File: src/rtl/uart_tx_fifo.sv
// UART transmitter fed by a small valid/ready FIFO; bit timing comes from
// baud_tick_in, everything is clocked by clk_in.
//
// state  | meaning
// IDLE   | line high, waiting for a tick while a word is queued
// START  | start bit (0) on the line
// DATA   | data bit idx on the line, LSB first
// PARITY | parity bit on the line
// STOP   | stop bit stop_cnt on the line
module uart_tx_fifo #(
  parameter int DATA_WIDTH = 8,
  parameter int PARITY_EN  = 0,
  parameter int PARITY_ODD = 0,
  parameter int STOP_BITS  = 1,
  parameter int FIFO_DEPTH = 4
) (
  input  logic                        clk_in,
  input  logic                        rst_in,
  input  logic                        baud_tick_in,
  input  logic [DATA_WIDTH-1:0]       data_in,
  input  logic                        valid_in,
  output logic                        ready_out,
  output logic                        tx_out,
  output logic                        busy_out,
  output logic [$clog2(FIFO_DEPTH):0] fifo_count_out
);
  localparam int AW = $clog2(FIFO_DEPTH);
  localparam int CW = AW + 1;
  localparam int IW = (DATA_WIDTH > 1) ? $clog2(DATA_WIDTH) : 1;
  localparam logic [CW-1:0] DEPTH_C  = CW'(FIFO_DEPTH);
  localparam logic [IW-1:0] LAST_IDX = IW'(DATA_WIDTH - 1);
  localparam logic          PAR_INV  = (PARITY_ODD != 0);

  typedef enum logic [2:0] {IDLE, START, DATA, PARITY, STOP} state_t;
  state_t state, state_n;

  logic [DATA_WIDTH-1:0] mem [FIFO_DEPTH];
  logic [AW-1:0]         wr_ptr, rd_ptr;
  logic [CW-1:0]         count, count_n;
  logic                  push, pop, fifo_ne;
  logic [DATA_WIDTH-1:0] head_word;

  logic [DATA_WIDTH-1:0] word_q, word_n;
  logic [IW-1:0]         idx, idx_n;
  logic                  stop_cnt, stop_cnt_n, stop_last;
  logic                  par, par_n, tx_n, busy_n;

  assign ready_out      = (count != DEPTH_C);
  assign fifo_ne        = (count != '0);
  assign push           = valid_in && ready_out;
  assign head_word      = mem[rd_ptr];
  assign fifo_count_out = count;
  assign stop_last      = (STOP_BITS == 1) ? 1'b1 : stop_cnt;

  always_comb begin
    count_n = count;
    if (push && !pop)      count_n = count + 1'b1;
    else if (pop && !push) count_n = count - 1'b1;
  end

  // Storage has no reset; pointers and count define which entries are live.
  always_ff @(posedge clk_in) begin
    if (push) mem[wr_ptr] <= data_in;
  end

  always_ff @(posedge clk_in or posedge rst_in) begin
    if (rst_in) begin
      wr_ptr <= '0;
      rd_ptr <= '0;
      count  <= '0;
    end else begin
      if (push) wr_ptr <= wr_ptr + 1'b1;
      if (pop)  rd_ptr <= rd_ptr + 1'b1;
      count <= count_n;
    end
  end

  always_ff @(posedge clk_in or posedge rst_in) begin
    if (rst_in) state <= IDLE;
    else        state <= state_n;
  end

  always_comb begin
    state_n = state;
    pop     = 1'b0;
    if (baud_tick_in) begin
      case (state)
        IDLE: if (fifo_ne) begin
          pop     = 1'b1;
          state_n = START;
        end
        START:  state_n = DATA;
        DATA:   if (idx == LAST_IDX) state_n = (PARITY_EN != 0) ? PARITY : STOP;
        PARITY: state_n = STOP;
        STOP: if (stop_last) begin
          if (fifo_ne) begin
            pop     = 1'b1;
            state_n = START;
          end else begin
            state_n = IDLE;
          end
        end
        default: state_n = IDLE;
      endcase
    end
  end

  always_comb begin
    tx_n       = tx_out;
    word_n     = word_q;
    idx_n      = idx;
    stop_cnt_n = stop_cnt;
    par_n      = par;
    if (baud_tick_in) begin
      case (state)
        START: begin
          tx_n  = word_q[0];
          idx_n = '0;
        end
        DATA: begin
          if (idx != LAST_IDX) begin
            idx_n = idx + 1'b1;
            tx_n  = word_q[idx + 1'b1];
          end else begin
            tx_n       = (PARITY_EN != 0) ? par : 1'b1;
            stop_cnt_n = 1'b0;
          end
        end
        PARITY: begin
          tx_n       = 1'b1;
          stop_cnt_n = 1'b0;
        end
        STOP: begin
          tx_n = 1'b1;
          if (!stop_last) stop_cnt_n = 1'b1;
        end
        default: tx_n = 1'b1;
      endcase
      // A pop always starts a new frame: latch the word and its parity.
      if (pop) begin
        word_n = head_word;
        par_n  = (^head_word) ^ PAR_INV;
        tx_n   = 1'b0;
      end
    end
    busy_n = (state_n != IDLE) || (count_n != '0);
  end

  always_ff @(posedge clk_in or posedge rst_in) begin
    if (rst_in) begin
      tx_out   <= 1'b1;
      busy_out <= 1'b0;
      word_q   <= '0;
      idx      <= '0;
      stop_cnt <= 1'b0;
      par      <= 1'b0;
    end else begin
      tx_out   <= tx_n;
      busy_out <= busy_n;
      word_q   <= word_n;
      idx      <= idx_n;
      stop_cnt <= stop_cnt_n;
      par      <= par_n;
    end
  end

endmodule

File: config.mk
export PLATFORM = ihp-sg13g2
export DESIGN_NAME = uart_tx_fifo
export DESIGN_NICKNAME = d
export VERILOG_FILES = /design/src/rtl/uart_tx_fifo.sv
export SDC_FILE = /design/constraint.sdc
export NUM_CORES = 1
export LEC_CHECK = 0
export ABC_AREA = 1
export BUFFER_PORTS_ARGS = -buffer_cell sg13g2_buf_2
export CORE_ASPECT_RATIO = 2
export CORE_UTILIZATION = 57
export CTS_CLUSTER_DIAMETER = 100
export DETAILED_ROUTE_END_ITERATION = 16
export PLACE_DENSITY = 0.87
export SLEW_MARGIN = 10
export SYNTH_ARGS = -nofsm -noshare
export SYNTH_HDL_FRONTEND = slang
export SYNTH_SLANG_ARGS = --single-unit
File: constraint.sdc
create_clock -name clk_in -period 2.1 [get_ports clk_in]
set_input_delay 0.42 -clock clk_in [delete_from_list [all_inputs] [get_ports clk_in]]
set_output_delay 0.42 -clock clk_in [all_outputs]
set_load 0.005 [all_outputs]
==> results.py, run 1 <==
metrics = {
    "status": {
        "status": "completed",
    },
    "sta": {
        "finalClockSkew_ps": 4.998,
        "max_clock_freq_ghz": 0.7636,
        "rsz0062_at_grt": "false",
        "hold_viol": 0,
        "final-setup-viol-count": 0,
        "finalSetupTns_ps": 0,
        "finalHoldWorstSlack_ps": 289.9,
        "finalMaxSlewViolations": 0,
        "finalCriticalPeriod_ps": 1310,
        "fin_crit_sh_pct": 62.36,
        "drv_fanout": 0,
        "maxSlewHeadroom_pct": 87.95,
        "tightest_slew_ps": 302.1,
    },
    "critical_path": {
        "path_cells": "nor2_2 -> nand2_2 -> nand2_2 -> nor2_2 -> nand2_2 -> buf_1 -> buf_1 -> o21ai_1",
        "cp-start-kind": "flip-flop",
        "critical_path_arrival_ps": 1400,
        "end_kind": "flip-flop",
        "critPathBufInv": 2,
        "required_ps": 2190,
        "critical_path_class": "reg2reg",
        "crit_family": "simple AND/OR/NAND/NOR gates",
        "slowest_stage": "dfrbpq_1",
        "cp_max_fo": 8,
        "slowest_delay_ps": 250,
        "cpMostUsedCell": "nand2_2",
    },
    "yosys": {
        "postSynthCellCount": 297,
        "yosysUniqueCellTypes": 26,
        "syn_avg_cell_area_um2": 16.26,
        "synth_warnings": 1,
        "ys_seq_elements": 55,
        "syn_area_um2": 4830,
        "synth_area_leader_cell": "dfrbpq_1",
        "seq_area_frac_synth_pct": 55.79,
        "synth_top_cells_by_area": "dfrbpq_1 56%, o21ai_1 11%, nand2_1 7.2%, inv_1 3.9%, nand3_1 3.6%",
        "synth_top_area_share_pct": 55.79,
    },
    "detailed_routing": {
        "drc": 0,
        "top_layer": "Metal5",
        "metal4WireLength_um": 303,
        "wl_metal3_um": 2604,
        "viasPerCell": 5.923,
        "drt_first_pass_iters": 4,
        "drt_first_iter_violations": 123,
        "ant_nets": 0,
        "route.vias.total": 2150,
        "wirelength_um": 7494,
        "wl_metal2_um": 4582,
        "drt-wirelength-per-cell_um": 20.64,
    },
    "placed_design": {
        "io_buffers": 17,
        "dp_hpwl_um": 5860,
        "gp_congestion": 0.4547,
    },
    "global_route": {
        "antenna_found_initial": 0,
        "grt_pass1_wl_um": 12600,
        "track_usage_pct": 7.091,
        "grt_pass1_vias": 2060,
        "overflow": 0,
        "grt_max_degree": 9,
    },
    "cts": {
        "post-cts-setup-buffer-count": 0,
        "numCtsBuffers": 9,
        "clock_latency_ps": 230,
        "cts_resized": 0,
        "clk_path_buf_depth": 2,
        "cts-root-buf": "buf_4",
        "path_clk_slew_ps": 50,
        "hold_buffers": 0,
        "htree_num_levels": 3,
        "cts_tree": "done",
        "cts_sinks": 55,
    },
    "final_layout": {
        "area_growth_pct": 10.37,
        "layout-drive-gt1-share_pct": 11.02,
        "layout.nets": 376,
        "fill_cells": 424,
        "n_antenna_cell": 0,
    },
    "power_and_ir_drop": {
        "p_per_area_nw_per_um2": 694.7,
        "p_switching_mw": 1.041,
        "ir_worst_vdd_mv": 6.306,
        "p_int_mw": 2.662,
        "power.leakage_nw": 213.1,
        "combPwrFrac_pct": 28.3,
        "pwr-share-seq_pct": 61.7,
        "p_clk_share_pct": 10.0,
        "swShare_pct": 28.10,
    },
    "floorplanning": {
        "start_util_pct": 58.00,
        "die_h_um": 165.2,
        "core_um2": 8328,
        "ioPinCount": 18,
        "n_tap_cell": 0,
        "fp.dieW_um": 100.1,
        "core.rowCount": 34,
        "die_area_um2": 16530,
    },
    "worst_hold_path": {
        "hp-class": "reg2reg",
    },
    "flow_run": {
        "cap_violations": 0,
    },
}
-- logic make-up after synthesis --
family                    Yosys count  synth area share (%)
buffers and inverters              48                 7.476
AOI/OAI and AO/OA                  78                 14.88
xor gates and xnor gates            4                 1.202
muxes                               8                 3.005
other                               1                0.1503
DFF                                55                 55.79
and+or+nand+nor                   103                 17.51
-- through the flow --
step | cell area (um^2) | util (%) | cells | power, mW | setup WS [ps]
after detailed placement | 5195 | 62.37 | 353 | 3.342 | 684.6
final | 5331 | 64.01 | 363 | 3.703 | 790.5
after floorplan | 5055 | - | 328 | 3.069 | 1009
after global placement | 5195 | 62.37 | 353 | 3.277 | 724.1
after CTS | 5331 | 64.01 | 363 | 3.704 | 786.2
after global routing | 5331 | 64.01 | 363 | 3.932 | 649.3
-- power by group through the flow --
stage | Clock [mW] | Combinational, mW | Sequential (mW)
3_3_place_gp | 0 | 0.985 | 2.29
2_1_floorplan | 0 | 0.829 | 2.24
6_report | 0.370 | 1.05 | 2.28
3_5_place_dp | 0 | 1.04 | 2.31
5_1_grt | 0.412 | 1.19 | 2.33
4_1_cts | 0.376 | 1.04 | 2.29
-- cell usage after synthesis --
master / count
o21ai_1: 61
dfrbpq_1: 55
nand2_1: 48
inv_1: 35
nand3_1: 19
nor2_1: 17
a21oi_1: 14
mux2_1: 8
nand2_2: 6
buf_2: 5
nor2_2: 4
nor3_1: 4
xnor2_1: 4
buf_8: 3
buf_4: 2
nand4_1: 2
a21o_1: 1
a21oi_2: 1
a22oi_1: 1
buf_1: 1
inv_2: 1
inv_4: 1
nand2b_1: 1
nor2b_1: 1
nor3_2: 1
tiehi: 1
-- sequential cells by signal, summed over array words and instances, names as in the netlist --
register / cells
fifo_count_out: 3
state: 3
mem: 32
rd_ptr: 2
wr_ptr: 2
word_q: 8
idx: 3
busy_out: 1
tx_out: 1
-- final timing paths --
path	startpoint	end	slack (ps)	cells after the start
hold / removal	wr_ptr[0]	wr_ptr[0]	290	1
hold reg to reg	wr_ptr[0]	wr_ptr[0]	290	1
setup reg to reg	fifo_count_out[0]	mem[1][4]	790	8
max in group asynchronous	rst_in	word_q[6]	1140	4
setup / recovery	fifo_count_out[0]	mem[1][4]	790	8
min in group asynchronous	rst_in	tx_out	460	2
-- area by class of cell --
class | count | area, um^2 | share of cell area (%)
clock buffers | 9 | 130.6 | 2.451
clock inverters | 1 | 5.443 | 0.1021
inverters | 37 | 208.7 | 3.914
multi-input cells | 193 | 1767 | 33.15
flip-flops and latches | 55 | 2694 | 50.54
tie cells | 32 | 232.2 | 4.357
repair buffers | 36 | 292.1 | 5.480
-- layout by cell type, fill, tap and decap left out --
master and instances:
a21oi_1 14, dfrbpq_1 55, nor3_1 4, tiehi 32, nand2_2 6, xnor2_1 4
nor2b_1 1, nor2_2 4, nand4_1 2, o21ai_1 61, nand3_1 19, nor2_1 17
inv_2 1, nand2_1 48, mux2_1 8, buf_1 19, nand2b_1 1, a21o_1 1
inv_1 36, inv_4 1, a21oi_2 1, nor3_2 1, a22oi_1 1, buf_2 17
buf_4 9
-- metal layers --
layer   vias up  GRT usage (%)
Metal3       57          8.879
Metal1     1121              -
Metal4        2         0.2630
Metal2      970          20.54
Metal5        -              0
No activity file was read; power rests on OpenSTA's default activity.
==> inputs of run 2 (changes only) <==
- CORE_UTILIZATION: 57 -> 53
- PLACE_DENSITY: 0.87 -> 0.85
- clock period: 2.1 -> 1.13 ns (I/O delays scaled with it)
==> results.py, run 2 (synthesis gave the netlist of run 1 again) <==
metrics = {
    "floorplanning": {
        "n_tap_cell": 0,
        "die_area_um2": 17430,
        "core_um2": 8891,
        "die_h_um": 170.0,
        "start_util_pct": 54.33,
        "core.rowCount": 35,
        "fp.dieW_um": 102.5,
        "ioPinCount": 18,
    },
    "detailed_routing": {
        "drc": 0,
        "route.vias.total": 2173,
        "drt_first_pass_iters": 4,
        "drt_first_iter_violations": 167,
        "ant_nets": 0,
        "viasPerCell": 5.703,
        "wirelength_um": 7691,
        "drt-wirelength-per-cell_um": 20.19,
    },
    "sta": {
        "drv_fanout": 0,
        "max_clock_freq_ghz": 0.9612,
        "finalHoldWorstSlack_ps": 223.9,
        "maxSlewHeadroom_pct": 90.66,
        "finalCriticalPeriod_ps": 1040,
        "final-setup-viol-count": 0,
        "finalClockSkew_ps": 3.763,
        "finalMaxSlewViolations": 0,
        "rsz0062_at_grt": "true",
        "finalSetupTns_ps": 0,
        "tightest_slew_ps": 234.3,
        "fin_crit_sh_pct": 92.07,
        "hold_viol": 0,
    },
    "placed_design": {
        "dp_cells": 360,
        "gp_congestion": 0.4534,
        "io_buffers": 17,
        "dp_hpwl_um": 5933,
    },
    "final_layout": {
        "final_cell_mix": "61 x o21ai_1, 55 x dfrbpq_1, 47 x nand2_1",
        "n_antenna_cell": 0,
        "largest_register_ff_count": 32,
        "fin_util_pct": 62.53,
        "final_common_cell": "o21ai_1",
        "final_cells": 381,
        "fill_cells": 463,
        "top_register": "mem",
        "layout-drive-gt1-share_pct": 14.44,
        "layout.nets": 394,
        "area_growth_pct": 15.10,
        "top_regs": "mem (32), word_q (8)",
    },
    "cts": {
        "cts_tree": "done",
        "htree_num_levels": 3,
        "cts_sinks": 55,
        "clock_latency_ps": 230,
        "clk_path_buf_depth": 2,
        "path_clk_slew_ps": 50,
        "numCtsBuffers": 9,
        "cts-root-buf": "buf_4",
    },
    "critical_path": {
        "end_kind": "flip-flop",
        "critical_path_arrival_ps": 1150,
        "required_ps": 1230,
        "cp_max_fo": 6,
        "critical_path_class": "reg2reg",
        "cp-start-kind": "flip-flop",
    },
    "flow_run": {
        "cap_violations": 0,
    },
    "global_route": {
        "grt_max_degree": 9,
        "grt_pass1_wl_um": 12530,
        "antenna_found_initial": 0,
        "grt_pass1_vias": 2069,
        "track_usage_pct": 6.523,
        "overflow": 0,
    },
    "power_and_ir_drop": {
        "power.total_mw": 7.066,
        "ir_worst_vdd_mv": 9.415,
        "power.leakage_nw": 234.8,
        "p_per_area_nw_per_um2": 1271,
    },
    "status": {
        "status": "completed",
    },
    "worst_hold_path": {
        "hp-class": "in2reg",
    },
}
run 2: cell types whose count changed in the layout (fill, tap and decap cells not counted):
| cell | change |
|---|---|
| buf_4 | +2 |
| buf_2 | +8 |
| nand2_2 | +1 |
| nand2_1 | -1 |
| buf_8 | +4 |
| buf_1 | +4 |
run 2: critical path, cell delays in order (launching register included):
cell      delay, ps
dfrbpq_1        210
nor2_2           80
nand2_2          40
nand2_2         100
nor2_2          120
nand2_2         140
buf_1           140
o21ai_1          90
run 2: power breakdown:
part / internal (mW) / switching [mW]
Combinational: 0.916 / 1.24
Sequential: 3.87 / 0.347
Clock: 0.296 / 0.390
Total: 5.08 / 1.98
run 2: layer usage:
metal / wire length (um) / share of wire [%] / track usage (%)
Metal3: 2630 / 34 / 7.570
Metal4: 309 / 4.0 / 0.1138
Metal2: 4752 / 62 / 20.32
Metal5: 0 / 0 / 0
run 2: path summary, 6_finish.rpt:
kind | cells after the start | from | end | slack, ps
min in group asynchronous | 2 | rst_in | word_q[4] | 230
max in group asynchronous | 4 | rst_in | idx[2] | 520
setup / recovery | 7 | fifo_count_out[1] | mem[1][1] | 90
hold / removal | 3 | data_in[0] | mem[3][0] | 220
hold reg to reg | 1 | wr_ptr[0] | wr_ptr[0] | 290
setup reg to reg | 7 | fifo_count_out[1] | mem[1][1] | 90
run 2: final cells by class:
cell class	instances	area (um^2)	area share, %
tie	32	232.2	4.178
inverter	37	208.7	3.753
sequential	55	2694	48.47
multi-input combinational	193	1771	31.85
clock inverter	1	5.443	0.09791
clock buffer	9	130.6	2.350
timing repair buffer	54	517.1	9.302
run 2: through the flow:
| step | instance area, um^2 | setup slack [ps] |
|---|---|---|
| floorplan | 5055 | 185.0 |
| global placement | 5322 | 75.34 |
| finish | 5559 | 89.61 |
| detailed placement | 5322 | 40.06 |
| global route | 5559 | -21.90 |
| CTS | 5458 | 43.62 |
run 2: repair_timing:
| item | 4_1_cts | 5_1_grt |
|---|---|---|
| setup endpoints to repair | 0 | 11 |
| endpoints found under the hold margin | 0 | 0 |
| gates resized for setup | 0 | 5 |
| hold buffers | 0 | 0 |
| setup buffers | 0 | 11 |
==> inputs of run 3 (changes only) <==
- GPL_ROUTABILITY_DRIVEN: unset -> 0
- RECOVER_POWER: unset -> 25
==> results.py, run 3 (synthesis gave the netlist of run 1 again) <==
metrics = {
    "status": {
        "status": "completed",
    },
    "global_route": {
        "track_usage_pct": 6.523,
        "grt_pass1_vias": 2069,
        "overflow": 0,
        "grt_max_degree": 9,
        "grt_pass1_wl_um": 12530,
        "antenna_found_initial": 0,
    },
    "detailed_routing": {
        "drc": 0,
        "viasPerCell": 5.719,
        "wirelength_um": 7698,
        "drt_first_pass_iters": 4,
        "wl_metal3_um": 2629,
        "drt_first_iter_violations": 154,
        "drt-wirelength-per-cell_um": 20.20,
        "route.vias.total": 2179,
        "ant_nets": 0,
        "metal4WireLength_um": 321,
        "wl_metal2_um": 4747,
    },
    "critical_path": {
        "cpMostUsedCell": "nand2_2",
        "reg2reg_slack_ps": 90,
        "critical_path_arrival_ps": 1140,
        "crit_family": "simple AND/OR/NAND/NOR gates",
        "critPathBufInv": 1,
        "slowest_delay_ps": 210,
        "r2r_cells": 7,
        "cp-start-kind": "flip-flop",
        "slowest_stage": "dfrbpq_1",
        "reg2reg_from": "fifo_count_out[1]",
        "path_cells": "nor2_2 -> nand2_2 -> nand2_2 -> nor2_2 -> nand2_2 -> buf_1 -> o21ai_1",
        "end_kind": "flip-flop",
        "cp_max_fo": 6,
        "critical_path_class": "reg2reg",
        "reg2reg_to": "mem[1][1]",
        "required_ps": 1230,
    },
    "cts": {
        "clk_path_buf_depth": 2,
        "numCtsBuffers": 9,
        "path_clk_slew_ps": 50,
        "cts_sinks": 55,
        "htree_num_levels": 3,
        "hold_buffers": 0,
        "clock_latency_ps": 230,
        "cts-root-buf": "buf_4",
        "cts_tree": "done",
    },
    "sta": {
        "maxSlewHeadroom_pct": 90.65,
        "finalMaxSlewViolations": 0,
        "drv_fanout": 0,
        "rsz0062_at_grt": "true",
        "finalCriticalPeriod_ps": 1040,
        "tightest_slew_ps": 234.5,
        "fin_crit_sh_pct": 92.07,
        "finalClockSkew_ps": 3.763,
        "hold_viol": 0,
        "max_clock_freq_ghz": 0.9612,
        "final-setup-viol-count": 0,
    },
    "placed_design": {
        "io_buffers": 17,
        "dp_hpwl_um": 5933,
        "place_area_um2": 5322,
    },
    "floorplanning": {
        "n_tap_cell": 0,
        "core.rowCount": 35,
        "die_area_um2": 17430,
        "die_h_um": 170.0,
        "fp.dieW_um": 102.5,
        "start_util_pct": 54.33,
        "core_um2": 8891,
        "ioPinCount": 18,
    },
    "power_and_ir_drop": {
        "power.leakage_nw": 235.4,
        "p_clk_share_pct": 9.7,
        "pwr-share-seq_pct": 59.7,
        "p_switching_mw": 1.980,
        "p_per_area_nw_per_um2": 1274,
        "ir_worst_vdd_mv": 9.415,
        "swShare_pct": 28.04,
        "combPwrFrac_pct": 30.5,
        "p_int_mw": 5.081,
    },
    "final_layout": {
        "layout-drive-gt1-share_pct": 13.91,
        "top_regs": "mem (32), word_q (8)",
        "top_register": "mem",
        "layout.nets": 394,
        "area_growth_pct": 14.73,
        "fin_util_pct": 62.33,
        "final_common_cell": "o21ai_1",
        "finish.instance_area_um2": 5541,
        "n_antenna_cell": 0,
        "largest_register_ff_count": 32,
        "fill_cells": 465,
        "final_cell_mix": "61 x o21ai_1, 55 x dfrbpq_1, 47 x nand2_1",
    },
    "worst_hold_path": {
        "hp-class": "in2async",
    },
    "flow_run": {
        "cap_violations": 0,
    },
}
[run 3: changes by cell type in the layout (fill, tap and decap cells not counted)]
cell	delta
buf_8	-1
buf_2	-1
buf_1	+2
[run 3: worst max-delay path by stage]
stage	from	endpoint	slack (ps)	depth (start not counted)
5_1_grt	idx[0]	busy_out	-20	7
4_1_cts	fifo_count_out[1]	busy_out	40	9
2_1_floorplan	fifo_count_out[0]	mem[1][0]	190	7
3_5_place_dp	baud_tick_in	word_q[0]	40	7
6_report	fifo_count_out[1]	mem[1][1]	90	7
3_3_place_gp	fifo_count_out[0]	busy_out	80	9
[run 3: stage by stage]
| step | cells | setup WS [ps] | hold slack [ps] | TNS [ps] | power (mW) |
|---|---|---|---|---|---|
| finish | 381 | 89.59 | 202.2 | 0 | 7.062 |
| global placement | 360 | 75.34 | 277.7 | 0 | 6.225 |
| detailed placement | 360 | 40.06 | 277.0 | 0 | 6.330 |
| global route | 381 | -21.90 | 183.5 | -32.41 | 7.498 |
| floorplan | 328 | 185.0 | 260.5 | 0 | 5.704 |
| CTS | 370 | 43.62 | 218.6 | 0 | 7.007 |
[run 3: routing by layer]
metal	part of all wire (%)	up-vias	GRT usage [%]
Metal5	0	-	0
Metal4	4.2	0	0.1138
Metal3	34	66	7.570
Metal1	-	1155	-
Metal2	62	958	20.32
[run 3: timing repair]
| action | CTS | global route |
|---|---|---|
| setup buffers | 0 | 11 |
| setup endpoints to repair | 0 | 11 |
| gates resized for setup | 0 | 5 |
| endpoints found under the hold margin | 0 | 0 |
[run 3: cell type report]
cell class / count / area [um^2] / area share [%]
multi-input cells: 193 / 1771 / 31.96
repair buffers: 54 / 499.0 / 9.005
flip-flops and latches: 55 / 2694 / 48.62
clock inverters: 1 / 5.443 / 0.09823
inverters: 37 / 208.7 / 3.766
tie cells: 32 / 232.2 / 4.191
clock buffers: 9 / 130.6 / 2.358
[run 3: power by group through the flow]
stage / sequential (mW) / clock [mW] / combinational, mW
5_1_grt: 4.29 / 0.758 / 2.45
3_5_place_dp: 4.26 / 0 / 2.07
2_1_floorplan: 4.16 / 0 / 1.54
4_1_cts: 4.22 / 0.698 / 2.08
3_3_place_gp: 4.23 / 0 / 1.99
6_report: 4.22 / 0.687 / 2.16
